==> config.mk <==
export PLATFORM = asap7
export DESIGN_NAME = fft_tx_sequencer
export DESIGN_NICKNAME = d
export VERILOG_FILES = /design/src/rtl/fft_tx_sequencer.sv
export SDC_FILE = /design/constraint.sdc
export NUM_CORES = 1
export LEC_CHECK = 0
export ABC_AREA = 1
export BUFFER_PORTS_ARGS = -buffer_cell BUFx2_ASAP7_75t_R
export CAP_MARGIN = 10
export CORE_UTILIZATION = 54
export CORNER = TC
export CTS_BUF_LIST = BUFx8_ASAP7_75t_R BUFx16f_ASAP7_75t_R
export CTS_CLUSTER_SIZE = 28
export DETAILED_ROUTE_END_ITERATION = 10
export GPL_ROUTABILITY_DRIVEN = 0
export PLACE_DENSITY = 0.79
export SETUP_SLACK_MARGIN = 30.0
export SLEW_MARGIN = 10
export SYNTH_ARGS = -nofsm -noshare
export SYNTH_HDL_FRONTEND = slang
export SYNTH_SLANG_ARGS = --single-unit
==> constraint.sdc <==
# times in ps, capacitances in fF
create_clock -name i_clk -period 560 [get_ports i_clk]
set_input_delay 112 -clock i_clk [delete_from_list [all_inputs] [get_ports i_clk]]
set_output_delay 112 -clock i_clk [all_outputs]
set_load 3 [all_outputs]
==> src/rtl/fft_tx_sequencer.sv <==
// fft_tx_sequencer: captures one frame of FFT real-part words and streams it
// byte by byte to a UART transmitter, low byte of each word first.
// Optional feature: define FFT_TX_HEADER_EN to prefix every frame with the
// sync byte 8'hA5 (frame becomes 2*FFT_SIZE+1 bytes, timing unchanged).
// Byte k of the frame is bits [8k+7:8k] of the captured vector, which is the
// same as word k/2, low byte for even k and high byte for odd k, because a
// word is exactly two bytes wide.

module fft_tx_sequencer #(
   parameter int FFT_SIZE    = 32,
   parameter int WORD_SIZE   = 16,
   parameter int DATA_LENGTH = 8
) (
   input  logic                            i_clk,
   input  logic                            i_rst,
   input  logic                            i_fft_done,
   input  logic [FFT_SIZE*WORD_SIZE-1:0]   i_fft_data,
   input  logic                            i_tx_done,
   output logic                            o_tx_start,
   output logic [DATA_LENGTH-1:0]          o_tx_byte,
   output logic                            o_busy,
   output logic                            o_frame_done,
   output logic                            o_overrun
);

   // Index space is 7 bits, so the byte mux is padded out to 128 entries.
   localparam int         NUM_BYTES = 2 * FFT_SIZE;
   localparam int         IDX_SLOTS = 128;
   localparam logic [6:0] LAST_IDX  = 7'(NUM_BYTES - 1);

   typedef enum logic [1:0] {
      S_IDLE      = 2'd0,
      S_START     = 2'd1,
      S_WAIT_DONE = 2'd2,
      S_FINISH    = 2'd3
   } state_t;

   state_t                          r_state;
   state_t                          w_state_next;
   logic [FFT_SIZE*WORD_SIZE-1:0]   r_buf;
   logic [6:0]                      r_idx;
   logic [DATA_LENGTH-1:0]          r_tx_byte;
   logic                            r_overrun;

   logic                            w_capture;
   logic                            w_tx_ack;
   logic                            w_last;
   logic                            w_hdr_pend;
   logic [6:0]                      w_idx_inc;
   logic [DATA_LENGTH-1:0]          w_first_byte;
   logic [DATA_LENGTH-1:0]          w_next_byte;
   logic [DATA_LENGTH-1:0]          w_byte_sel [0:IDX_SLOTS-1];

   // A new frame is only accepted from IDLE; tx_done only counts while waiting.
   assign w_capture = (r_state == S_IDLE) && i_fft_done;
   assign w_tx_ack  = (r_state == S_WAIT_DONE) && i_tx_done;
   assign w_idx_inc = r_idx + 7'd1;
   assign w_last    = !w_hdr_pend && (r_idx == LAST_IDX);

   // Byte view of the captured frame; slots beyond the frame read as zero.
   generate
      for (genvar gi = 0; gi < IDX_SLOTS; gi++) begin : g_byte_sel
         if (gi < NUM_BYTES) begin : g_used
            assign w_byte_sel[gi] = r_buf[gi*DATA_LENGTH +: DATA_LENGTH];
         end else begin : g_pad
            assign w_byte_sel[gi] = '0;
         end
      end
   endgenerate

`ifdef FFT_TX_HEADER_EN
   localparam logic [DATA_LENGTH-1:0] SYNC_BYTE = DATA_LENGTH'(8'hA5);

   logic r_hdr_pend;

   // Header pending from capture until the sync byte has been acknowledged.
   always_ff @(posedge i_clk or negedge i_rst) begin
      if (!i_rst) begin
         r_hdr_pend <= 1'b0;
      end else if (w_capture) begin
         r_hdr_pend <= 1'b1;
      end else if (w_tx_ack) begin
         r_hdr_pend <= 1'b0;
      end
   end

   assign w_hdr_pend   = r_hdr_pend;
   assign w_first_byte = SYNC_BYTE;
`else
   assign w_hdr_pend   = 1'b0;
   assign w_first_byte = i_fft_data[DATA_LENGTH-1:0];
`endif

   // After the header the index stays at 0 so data byte 0 goes next.
   assign w_next_byte = w_hdr_pend ? w_byte_sel[0] : w_byte_sel[w_idx_inc];

   // State register.
   always_ff @(posedge i_clk or negedge i_rst) begin
      if (!i_rst) begin
         r_state <= S_IDLE;
      end else begin
         r_state <= w_state_next;
      end
   end

   // Next-state logic and state-decoded outputs.
   always_comb begin
      w_state_next = r_state;
      o_tx_start   = 1'b0;
      o_busy       = 1'b1;
      o_frame_done = 1'b0;
      case (r_state)
         S_IDLE: begin
            o_busy = 1'b0;
            if (i_fft_done) begin
               w_state_next = S_START;
            end
         end
         S_START: begin
            o_tx_start   = 1'b1;
            w_state_next = S_WAIT_DONE;
         end
         S_WAIT_DONE: begin
            if (i_tx_done) begin
               w_state_next = w_last ? S_FINISH : S_START;
            end
         end
         S_FINISH: begin
            o_frame_done = 1'b1;
            w_state_next = S_IDLE;
         end
         default: begin
            w_state_next = S_IDLE;
         end
      endcase
   end

   // Frame buffer: contents only matter while busy, so no reset is needed.
   always_ff @(posedge i_clk) begin
      if (w_capture) begin
         r_buf <= i_fft_data;
      end
   end

   // Byte index: cleared on capture and when returning to IDLE.
   always_ff @(posedge i_clk or negedge i_rst) begin
      if (!i_rst) begin
         r_idx <= 7'd0;
      end else if (w_capture) begin
         r_idx <= 7'd0;
      end else if (w_tx_ack && !w_last && !w_hdr_pend) begin
         r_idx <= w_idx_inc;
      end else if (r_state == S_FINISH) begin
         r_idx <= 7'd0;
      end
   end

   // Outgoing byte is loaded one edge ahead of each START and held until the
   // next acknowledge; the first byte comes straight from the input frame.
   always_ff @(posedge i_clk or negedge i_rst) begin
      if (!i_rst) begin
         r_tx_byte <= '0;
      end else if (w_capture) begin
         r_tx_byte <= w_first_byte;
      end else if (w_tx_ack && !w_last) begin
         r_tx_byte <= w_next_byte;
      end
   end

   // Sticky overrun: any frame offered while not idle is dropped and flagged.
   always_ff @(posedge i_clk or negedge i_rst) begin
      if (!i_rst) begin
         r_overrun <= 1'b0;
      end else if (i_fft_done && (r_state != S_IDLE)) begin
         r_overrun <= 1'b1;
      end
   end

   assign o_tx_byte = r_tx_byte;
   assign o_overrun = r_overrun;

endmodule

==> results of run 1 <==
[logic make-up after synthesis]
logic type                after synthesis  share of synthesized area, %
AOI/OAI and AO/OA                     979                         28.43
and+or+nand+nor                       881                         21.61
DFF                                   530                         43.63
buffers and inverters                 359                         6.141
xor gates and xnor gates                4                        0.1793
other                                   1                       0.01222
[metrics by stage]
step           util (%)  area (sq um)  setup WS, ps
2_1_floorplan         -         358.5         203.2
3_3_place_gp      59.76         394.0         105.5
3_5_place_dp      59.76         394.0         97.18
4_1_cts           61.62         406.3         93.21
5_1_grt           61.69         406.7         63.25
6_report          61.69         406.7         65.84
[synth_stat cells, drive strengths merged (16+ instances only)]
cell / count
AO22: 18
OAI22: 80
AND3: 23
NAND2: 122
OA21: 34
NOR2: 617
AND2: 21
AOI21: 129
DFFASRHQN: 18
OAI21: 158
AOI22: 16
BUF: 200
DFFHQN: 512
OR2: 80
INV: 159
AO21: 530
OR3: 18
[layer usage]
layer	GRT usage (%)	vias to the layer above	part of all wire [%]
M1	-	9887	-
M2	32.28	13580	36
M3	27.67	1730	47
M4	4.046	362	13
M5	3.129	0	4.2
M6	0	0	0
M7	0	-	0
[registers in the layout, summed over array words and instances (netlist names)]
signal,count
r_buf,512
o_overrun,1
r_idx,7
r_state,2
o_tx_byte,8
[worst paths after layout]
path	cells after the start	slack (ps)	end
worst min-delay path	1	19	o_tx_byte[4]$_DFFE_PN0P_
worst max-delay path	11	66	o_tx_byte[6]$_DFFE_PN0P_
min in group i_clk	2	27	r_buf[352]$_DFFE_PP_
worst min register to register	1	65	r_idx[5]$_DFFE_PN0P_
max in group asynchronous	1	509	r_idx[2]$_DFFE_PN0P_
worst max register to register	11	66	o_tx_byte[6]$_DFFE_PN0P_
[power groups by stage]
stage	logic, mW	clock network [mW]	registers [mW]
after global placement	2.75	0	2.62
after global routing	2.92	0.836	2.62
after CTS	2.78	0.805	2.59
after detailed placement	2.77	0	2.63
after floorplan	2.45	0	2.57
final	2.80	0.803	2.59
[worst register-to-register path: cells and delay by family (launching register included)]
family / cells / stage delay, ps
AOI/OAI and AO/OA: 6 / 118
DFF: 1 / 89
buffers and inverters: 2 / 109
and+or+nand+nor: 3 / 167
[layout make-up]
cell class / count / area share, %
Multi-Input combinational cell: 1864 / 44.19
Timing Repair Buffer: 571 / 10.75
Clock inverter: 14 / 0.4194
Tie cell: 18 / 0.1936
Clock buffer: 37 / 2.596
Sequential cell: 530 / 38.39
Inverter: 159 / 1.757
Tap cell: 238 / 1.706
==> metrics.txt, run 1 <==
CTS root buffer=BUFx8; cts bufs inserted=28; Post-route DRC=0; type of the worst min-delay path=input port to async pin; unique cell type count in the Yosys netlist=28; Final Slew Violations=52; Storage cell area=between 150 and 200 sq um; area growth from synthesis to layout=13.67%; routed wl M4=1139 microns; post-CTS setup buffer count=0; post-CTS sizing=0; WP data required=650 ps; Fill cells=3,350; commonest non-fill, non-tap cell in the layout=NOR2x1; Sw Share=38.59%; Worst-Margin Slew=350.1 ps; Mean Syn Cell Area=roughly 0.13 sq um; worst-path maximum fanout=48; H-tree depth=1; failing checks=slew limit; Routed WL per cell=2.640 microns; Post-Syn Area=357.8 sq um; Power per Cell Area=~15,000 nW/um^2; vias post-DR=25,560; Inst Count DP=3,379; Crit path max-delay family=simple AND/OR/NAND/NOR gates; Vias per Instance=7.449; M2 Wirelength=approximately 3300 microns; DR pass1 iterations=4; Mapped Cells=between 2,000 and 3,000; CTS tree=built; Worst-path clk slew=between 20 and 25 ps; Post-CTS Hold Fix Bufs=0; worst clock skew=approximately 12 ps; Fmax=just over 2000 MHz; drt initial violations=roughly 670; max cap viols=0; Cell Chain, Critical Path=NOR2x2, BUFx6f, BUFx24, NAND2x1, OAI21x1, OAI21x1, AOI21x1, OAI21x1, NAND2x1, OAI21x1, OAI21x1; main flop type after synthesis=DFFHQNx1; setup total negative slack=0 ps; commonest non-fill, non-tap cells in the layout=NOR2x1, AO21x1, BUFx2; max_slew headroom=-9.421%; area occupied by multi-input gates=~180 sq um; NumNets Final=~3,700; Initial Util=a little over half; Yosys top cell area share=about two fifths; Clk pwr share=13.0%; Synth Register Bits=530; Worst Hold Slack=18.94 ps; outcome=finished, violations left; dominant cells by area after synthesis=DFFHQNx1, NOR2x1, AO21x1; die area=roughly 770 sq um; leak pwr=between 300 and 400 nW; Yosys top cell by area=DFFHQNx1; grt ovf=0; internal power=3.805 mW; Pwr Total=6.196 mW; largest net degree at the start of global routing=between 100 and 150; CTS Sinks=530; Yosys Warn Count=1; Die Ht=27.74 microns; Final Hold Viols=0; crit path capture type=flip-flop; proportion of layout cells with a drive suffix above 1=24.59%; I/O pin count=about 530; Core Rows=between 90 and 100; Setup CP Type=flip-flop to flip-flop; Arr. time, crit path=584 ps; first-pass GRT wire length=13,400 microns; max incr delay on CP=89 ps; CP Launch Type=flip-flop; Critical Path Start=r_idx[0]$_DFFE_PN0P_; slowest stage cell, crit path=DFFASRHQNx1; crit path buf inv count=2; n_diodes=0; Port Buf Inserts=527; final non-filler cell total=3,431; fin crit period=494.2 ps; Max VDD drop=6945 uV; Total GRT Usage=13.75%; RSZ-0062 raised after global routing=false; vias in the first global route=23,940; Flop pwr share=41.8%; Core Box Area=659.3 sq um; clock buffer depth=3; Final Setup Violations=0; Critical R2R Launch=r_idx[0]$_DFFE_PN0P_; Post-Route WL=a little over 9000 microns; Detail Route Antenna Nets=0; M3 WL post-DR=4280 microns; combinational share of power=45.2%; switching power total=between 2 and 2.5 mW; ys async rst share=3.396%; worst skew pair latency=roughly 100 ps; Seq/Total Area, Yosys=43.63%; Most Frequent Cell on Critical Path=OAI21x1; period utilization=88.24%; Detailed Place HPWL=7002 microns; Die W=27.74 microns
Power figures use the tool's default switching activity.
==> run 2, diff against run 1 <==
- HOLD_SLACK_MARGIN: not set -> 5.0
- clock period: 560 -> 460 ps (I/O delays scaled with it)
==> run 2 against run 1 <==
Net effect: the run now ends clean; die area stayed put; core utilization is 1.6 points higher; fmax is 20% higher; wire length hardly changed; clock-buffer cell count is 4 lower; critical path depth stayed put; sequential power is 22% higher; register-to-register slack worse by 17 ps; combinational power is 23% higher; first-iteration DRC count is 7.9% higher; largest cell class unchanged.
==> metrics.txt, run 2 (same netlist as run 1, synthesis figures left out) <==
outcome=completed; largest net degree at the start of global routing=272 (+100%); clock buffer depth=3 (unchanged); fin crit period=410.9 ps (-83.22 ps); Initial Util=54.27% (unchanged); M3 WL post-DR=4328 microns (+1.1%); commonest non-fill, non-tap cell in the layout=BUFx2; Post-route DRC=0 (unchanged); reg2reg end=o_tx_byte[4]$_DFFE_PN0P_; Max VDD drop=8482 uV (+22%); worst skew pair latency=103 ps (-2 ps); WP data required=547 ps (-103 ps); Post-Route WL=9065 microns (about the same); vias post-DR=25,840 (+1.1%); DR pass1 iterations=5 (+1); leak pwr=341.2 nW (+3.7%); n_diodes=0 (unchanged); Min-Delay Startpoint=i_fft_data[481]; M2 Wirelength=3279 microns (+0.71%); I/O pin count=528 (unchanged); Final Hold Viols=0 (unchanged); R2R Setup Slk=49 ps (-17 ps); area growth from synthesis to layout=16.58%; CTS Sinks=530 (unchanged); Die W=27.74 microns (unchanged); Core Box Area=659.3 sq um (unchanged); Detailed Place HPWL=6905 microns (-1.4%); Worst Hold Slack=7.654 ps (-11.29 ps); max reg flops=512 (unchanged); commonest non-fill, non-tap cells in the layout=BUFx2, NOR2x1, AO21x1; Core Rows=95 (unchanged); worst clock skew=12.10 ps (+0.002300 ps); Detail Route Antenna Nets=0 (unchanged); max_slew headroom=30.99% (+40 points); Total GRT Usage=13.66% (-0.095 points); Die Ht=27.74 microns (unchanged); drt initial violations=721 (+7.9%); period utilization=89.33% (+1.1 points); Final Setup Violations=0 (unchanged); hold depth=2; max cap viols=0 (unchanged); setup total negative slack=0 ps (unchanged); Setup CP Type=flip-flop to flip-flop; final non-filler cell total=3,571 (+4.1%); H-tree depth=1 (unchanged); first-pass GRT wire length=13,370 microns (-0.19%); Critical R2R Launch=r_idx[1]$_DFFE_PN0P_; Port Buf Inserts=527 (unchanged); CTS tree=built; worst-path maximum fanout=49 (+2.1%); die area=769.5 sq um (unchanged); Worst-path clk slew=19 ps (-2 ps); Vias per Instance=7.235 (-2.9%); NumNets Final=3,829 (+3.8%); Fmax=2433 MHz (+20%); Biggest register=r_buf; crit path capture type=flip-flop; routed wl M4=1095 microns (-3.9%); Power per Cell Area=18,050 nW/um^2 (+18%); hold endpoint=r_buf[481]$_DFFE_PP_; Final Slew Violations=0 (-100%); CP Launch Type=flip-flop; Worst Reg-to-Reg Cells=11 (unchanged); RSZ-0062 raised after global routing=false; type of the worst min-delay path=input port to flip-flop; Inst Count DP=3,381 (+0.059%); cts bufs inserted=28 (unchanged); grt ovf=0 (unchanged); proportion of layout cells with a drive suffix above 1=27.51% (+2.9 points); vias in the first global route=24,300 (+1.5%); CTS root buffer=BUFx8; Routed WL per cell=2.539 microns (-3.8%); Arr. time, crit path=498 ps (-86 ps); Worst-Margin Slew=220.8 ps (-129.3 ps)
==> run 2: critical path: stages, from the launching register on <==
cell and delay, ps:
DFFASRHQNx1 69, NOR2x2 29, BUFx6f 34, BUFx24 49
NAND2x1 35, OAI21x1 18, OAI21x1 24, AOI21x1 17
OAI21x1 22, NAND2x1 14, OAI21x1 16, OAI21x1 13
==> run 2: worst max path at each step <==
| stage | slack, ps | depth (start not counted) | start | endpoint |
|---|---|---|---|---|
| floorplan | 103 | 10 | r_idx[2]$_DFFE_PN0P_ | r_idx[1]$_DFFE_PN0P_ |
| global placement | 30 | 11 | r_idx[1]$_DFFE_PN0P_ | o_tx_byte[1]$_DFFE_PN0P_ |
| detailed placement | 20 | 11 | r_idx[1]$_DFFE_PN0P_ | o_tx_byte[1]$_DFFE_PN0P_ |
| CTS | 47 | 11 | r_idx[0]$_DFFE_PN0P_ | o_tx_byte[3]$_DFFE_PN0P_ |
| global route | 37 | 11 | r_idx[0]$_DFFE_PN0P_ | o_tx_byte[3]$_DFFE_PN0P_ |
| finish | 49 | 11 | r_idx[1]$_DFFE_PN0P_ | o_tx_byte[4]$_DFFE_PN0P_ |
==> run 2: final cells by class <==
class	instances	area (sq um)
Clock buffer	33	9.856
Inverter	159	7.144
Tie cell	18	0.7873
Sequential cell	530	156.1
Tap cell	238	6.940
Multi-Input combinational cell	1864	179.8
Fill cell	3221	242.2
Timing Repair Buffer	712	55.62
Clock inverter	17	0.8748
==> run 2: through the flow <==
step           instance area (sq um)  power, mW  worst slack (ps)  util, %
6_report                       417.1      7.527             49.06    63.27
5_1_grt                        417.1      7.750             37.09    63.27
4_1_cts                        412.0      7.486             46.84    62.49
3_5_place_dp                   394.9      6.574             20.33    59.90
3_3_place_gp                   394.9      6.539             30.35    59.90
2_1_floorplan                  358.5      6.113             103.2        -
==> run 2: power by group <==
group	leakage [nW]	switching [mW]	internal, mW
registers	120	0.536	2.61
clock network	16.2	0.464	0.462
logic	204	1.89	1.56
==> run 2: layer usage <==
layer	track usage [%]	share of wire [%]	vias up
M5	2.827	4.0	4
M1	-	-	10170
M4	3.986	12	329
M6	0	0	0
M7	0	0	-
M3	27.70	48	1804
M2	32.08	36	13530
==> run 2: timing repair <==
item                       CTS  global route
gates resized for setup      1             1
pin swaps                    1             2
setup endpoints to repair    8            47
setup buffers                1             5
hold buffers                86            45
hold endpoints to repair   103            45
==> run 3, diff against run 2 <==
- clock period: 460 -> 495 ps (I/O delays scaled with it)
==> run 3 against run 2 <==
Net effect: sequential share of layout area increased by 0.98 points; design area is 2.6% lower; non-clock buffer count down 140; sequential power down 6.7%; setup slack better by 18 ps; via count down 1.7%; power down 7.4%; worst hold slack improved by 6.3 ps; global-route usage decreased by 0.19 points; critical path type unchanged; largest cell class unchanged.
==> metrics.txt, run 3 (same netlist as run 1, synthesis figures left out) <==
WP data required=575 ps (+28 ps); Core Box Area=659.3 sq um (unchanged); first-pass GRT wire length=13,160 microns (-1.6%); Post-route DRC=0 (unchanged); Max VDD drop=6565 uV (-23%); final instance area=406.5 sq um (-2.6%); RSZ-0062 raised after global routing=false; DR pass1 iterations=5 (unchanged); DP Area=394.3 sq um (-0.15%); max reg flops=512 (unchanged); post-CTS setup buffer count=0 (-1); Worst-Margin Slew=270.1 ps (+49.24 ps); type of the worst min-delay path=input port to flip-flop; Detail Route Antenna Nets=0 (unchanged); Vias per Instance=7.396 (+2.2%); Fill cells=3,337 (+3.6%); pre-CTS WS=70.21 ps (+49.88 ps); Post-Route WL=8881 microns (-2.0%); Routed WL per cell=2.587 microns (+1.9%); switching power total=2.679 mW (-7.4%); Initial Util=54.27% (unchanged); Detailed Place HPWL=6851 microns (-0.78%); Worst-path clk slew=18 ps (about the same); commonest non-fill, non-tap cells in the layout=NOR2x1, AO21x1, BUFx2; Biggest register=r_buf; vias in the first global route=23,800 (-2.1%); cts bufs inserted=28 (unchanged); Die W=27.74 microns (unchanged); slowest stage cell, crit path=DFFASRHQNx1; NumNets Final=3,689 (-3.7%); Total GRT Usage=13.47% (-0.19 points); setup total negative slack=0 ps (unchanged); max incr delay on CP=73 ps (+4 ps); vias post-DR=25,390 (-1.7%); die area=769.5 sq um (unchanged); Cell Chain, Critical Path=NOR2x2, NAND2x2, BUFx3, NAND2x1, BUFx3, OAI21x1, AOI21x1, OAI21x1, NAND2x1, OAI21x1, OAI21x1; Die Ht=27.74 microns (unchanged); R2R Setup Slk=67 ps (+18 ps); proportion of layout cells with a drive suffix above 1=24.63% (-2.9 points); Final Hold Viols=0 (unchanged); internal power=4.294 mW (-7.3%); outcome=completed; combinational share of power=44.9% (-1.0 points); area occupied by multi-input gates=179.7 sq um (about the same); Port Buf Inserts=527 (unchanged); grt ovf=0 (unchanged); Fmax=2334 MHz (-4.1%); CP Launch Type=flip-flop; Final Setup Violations=0 (unchanged); Most Frequent Cell on Critical Path=OAI21x1; worst-path maximum fanout=24 (-51%); clock buffer depth=3 (unchanged); Clk pwr share=12.9% (+0.6 points); largest net degree at the start of global routing=151 (-44%); Flop pwr share=42.2% (+0.4 points); drt initial violations=683 (-5.3%); n_diodes=0 (unchanged); leak pwr=329.4 nW (-3.5%); crit path capture type=flip-flop; Arr. time, crit path=508 ps (+10 ps); commonest non-fill, non-tap cell in the layout=NOR2x1; CTS tree=built; Final Slew Violations=0 (unchanged); Storage cell area=156.1 sq um (unchanged); Power per Cell Area=17,150 nW/um^2 (-4.9%); I/O pin count=528 (unchanged); area growth from synthesis to layout=13.61%; max_slew headroom=15.60% (-15 points); worst skew pair latency=105 ps (+2 ps); Pwr Total=6.973 mW (-7.4%); CTS root buffer=BUFx8; fin crit period=428.4 ps (+17.48 ps); max cap viols=0 (unchanged); crit path buf inv count=2 (unchanged); Crit path max-delay family=simple AND/OR/NAND/NOR gates; Setup CP Type=flip-flop to flip-flop; setup slack after layout=66.58 ps (+17.52 ps); Sw Share=38.42% (about the same); CTS Sinks=530 (unchanged); Core Rows=95 (unchanged); H-tree depth=1 (unchanged); post-CTS sizing=0 (-1); period utilization=86.55% (-2.8 points); worst clock skew=12.95 ps (+0.8557 ps)
-- run 3: cell types whose count changed in the layout (fill, tap and decap cells not counted), moves of 3 or more --
cell and change:
BUFx10 +3, BUFx6f -7, INVx2 +3, BUFx2 -130, INVx1 -9, INVx3 +5
BUFx24 -4
-- run 3: area by class of cell --
type,count,area share [%]
Multi-Input combinational cell,1864,44.21
Sequential cell,530,38.41
Timing Repair Buffer,572,10.83
Clock buffer,35,2.547
Inverter,159,1.758
Tap cell,238,1.707
Clock inverter,17,0.3408
Tie cell,18,0.1937
-- run 3: through the flow --
| stage | utilization (%) | hold WS (ps) | std cells |
|---|---|---|---|
| after global placement | 59.81 | 63.23 | 3379 |
| final | 61.65 | 13.98 | 3433 |
| after global routing | 61.65 | 7.511 | 3433 |
| after floorplan | - | 60.92 | 2771 |
| after CTS | 61.60 | 8.561 | 3432 |
| after detailed placement | 59.81 | 63.46 | 3379 |
-- run 3: final timing paths --
kind,startpoint,to,cells after the start
worst min-delay path,i_fft_data[308],r_buf[308]$_DFFE_PP_,2
min in group asynchronous,i_rst,o_tx_byte[6]$_DFFE_PN0P_,2
max in group asynchronous,i_rst,r_idx[4]$_DFFE_PN0P_,2
worst max register to register,r_idx[1]$_DFFE_PN0P_,o_tx_byte[7]$_DFFE_PN0P_,11
worst min register to register,r_idx[4]$_DFFE_PN0P_,r_idx[4]$_DFFE_PN0P_,1
worst max-delay path,r_idx[1]$_DFFE_PN0P_,o_tx_byte[7]$_DFFE_PN0P_,11
-- run 3: power by group through the flow --
stage	sequential, mW	combinational [mW]	clock (mW)
global placement	2.98	3.07	0
finish	2.94	3.13	0.903
global route	2.97	3.27	0.941
detailed placement	2.99	3.10	0
floorplan	2.91	2.77	0
CTS	2.94	3.11	0.905
-- run 3: per-layer routing --
layer  wire length, microns  track usage [%]  vias to the layer above
M1                        -                -                     9890
M3                     4054            26.27                     1779
M6                        0                0                        0
M2                     3227            32.31                    13370
M4                     1166            3.946                      355
M5                      432            3.446                        0
M7                        0                0                        -
-- run 3: repair_timing --
action | in CTS | in global routing
endpoints found under the setup margin | 0 | 0
hold buffers | 1 | 0
endpoints found under the hold margin | 7 | 0
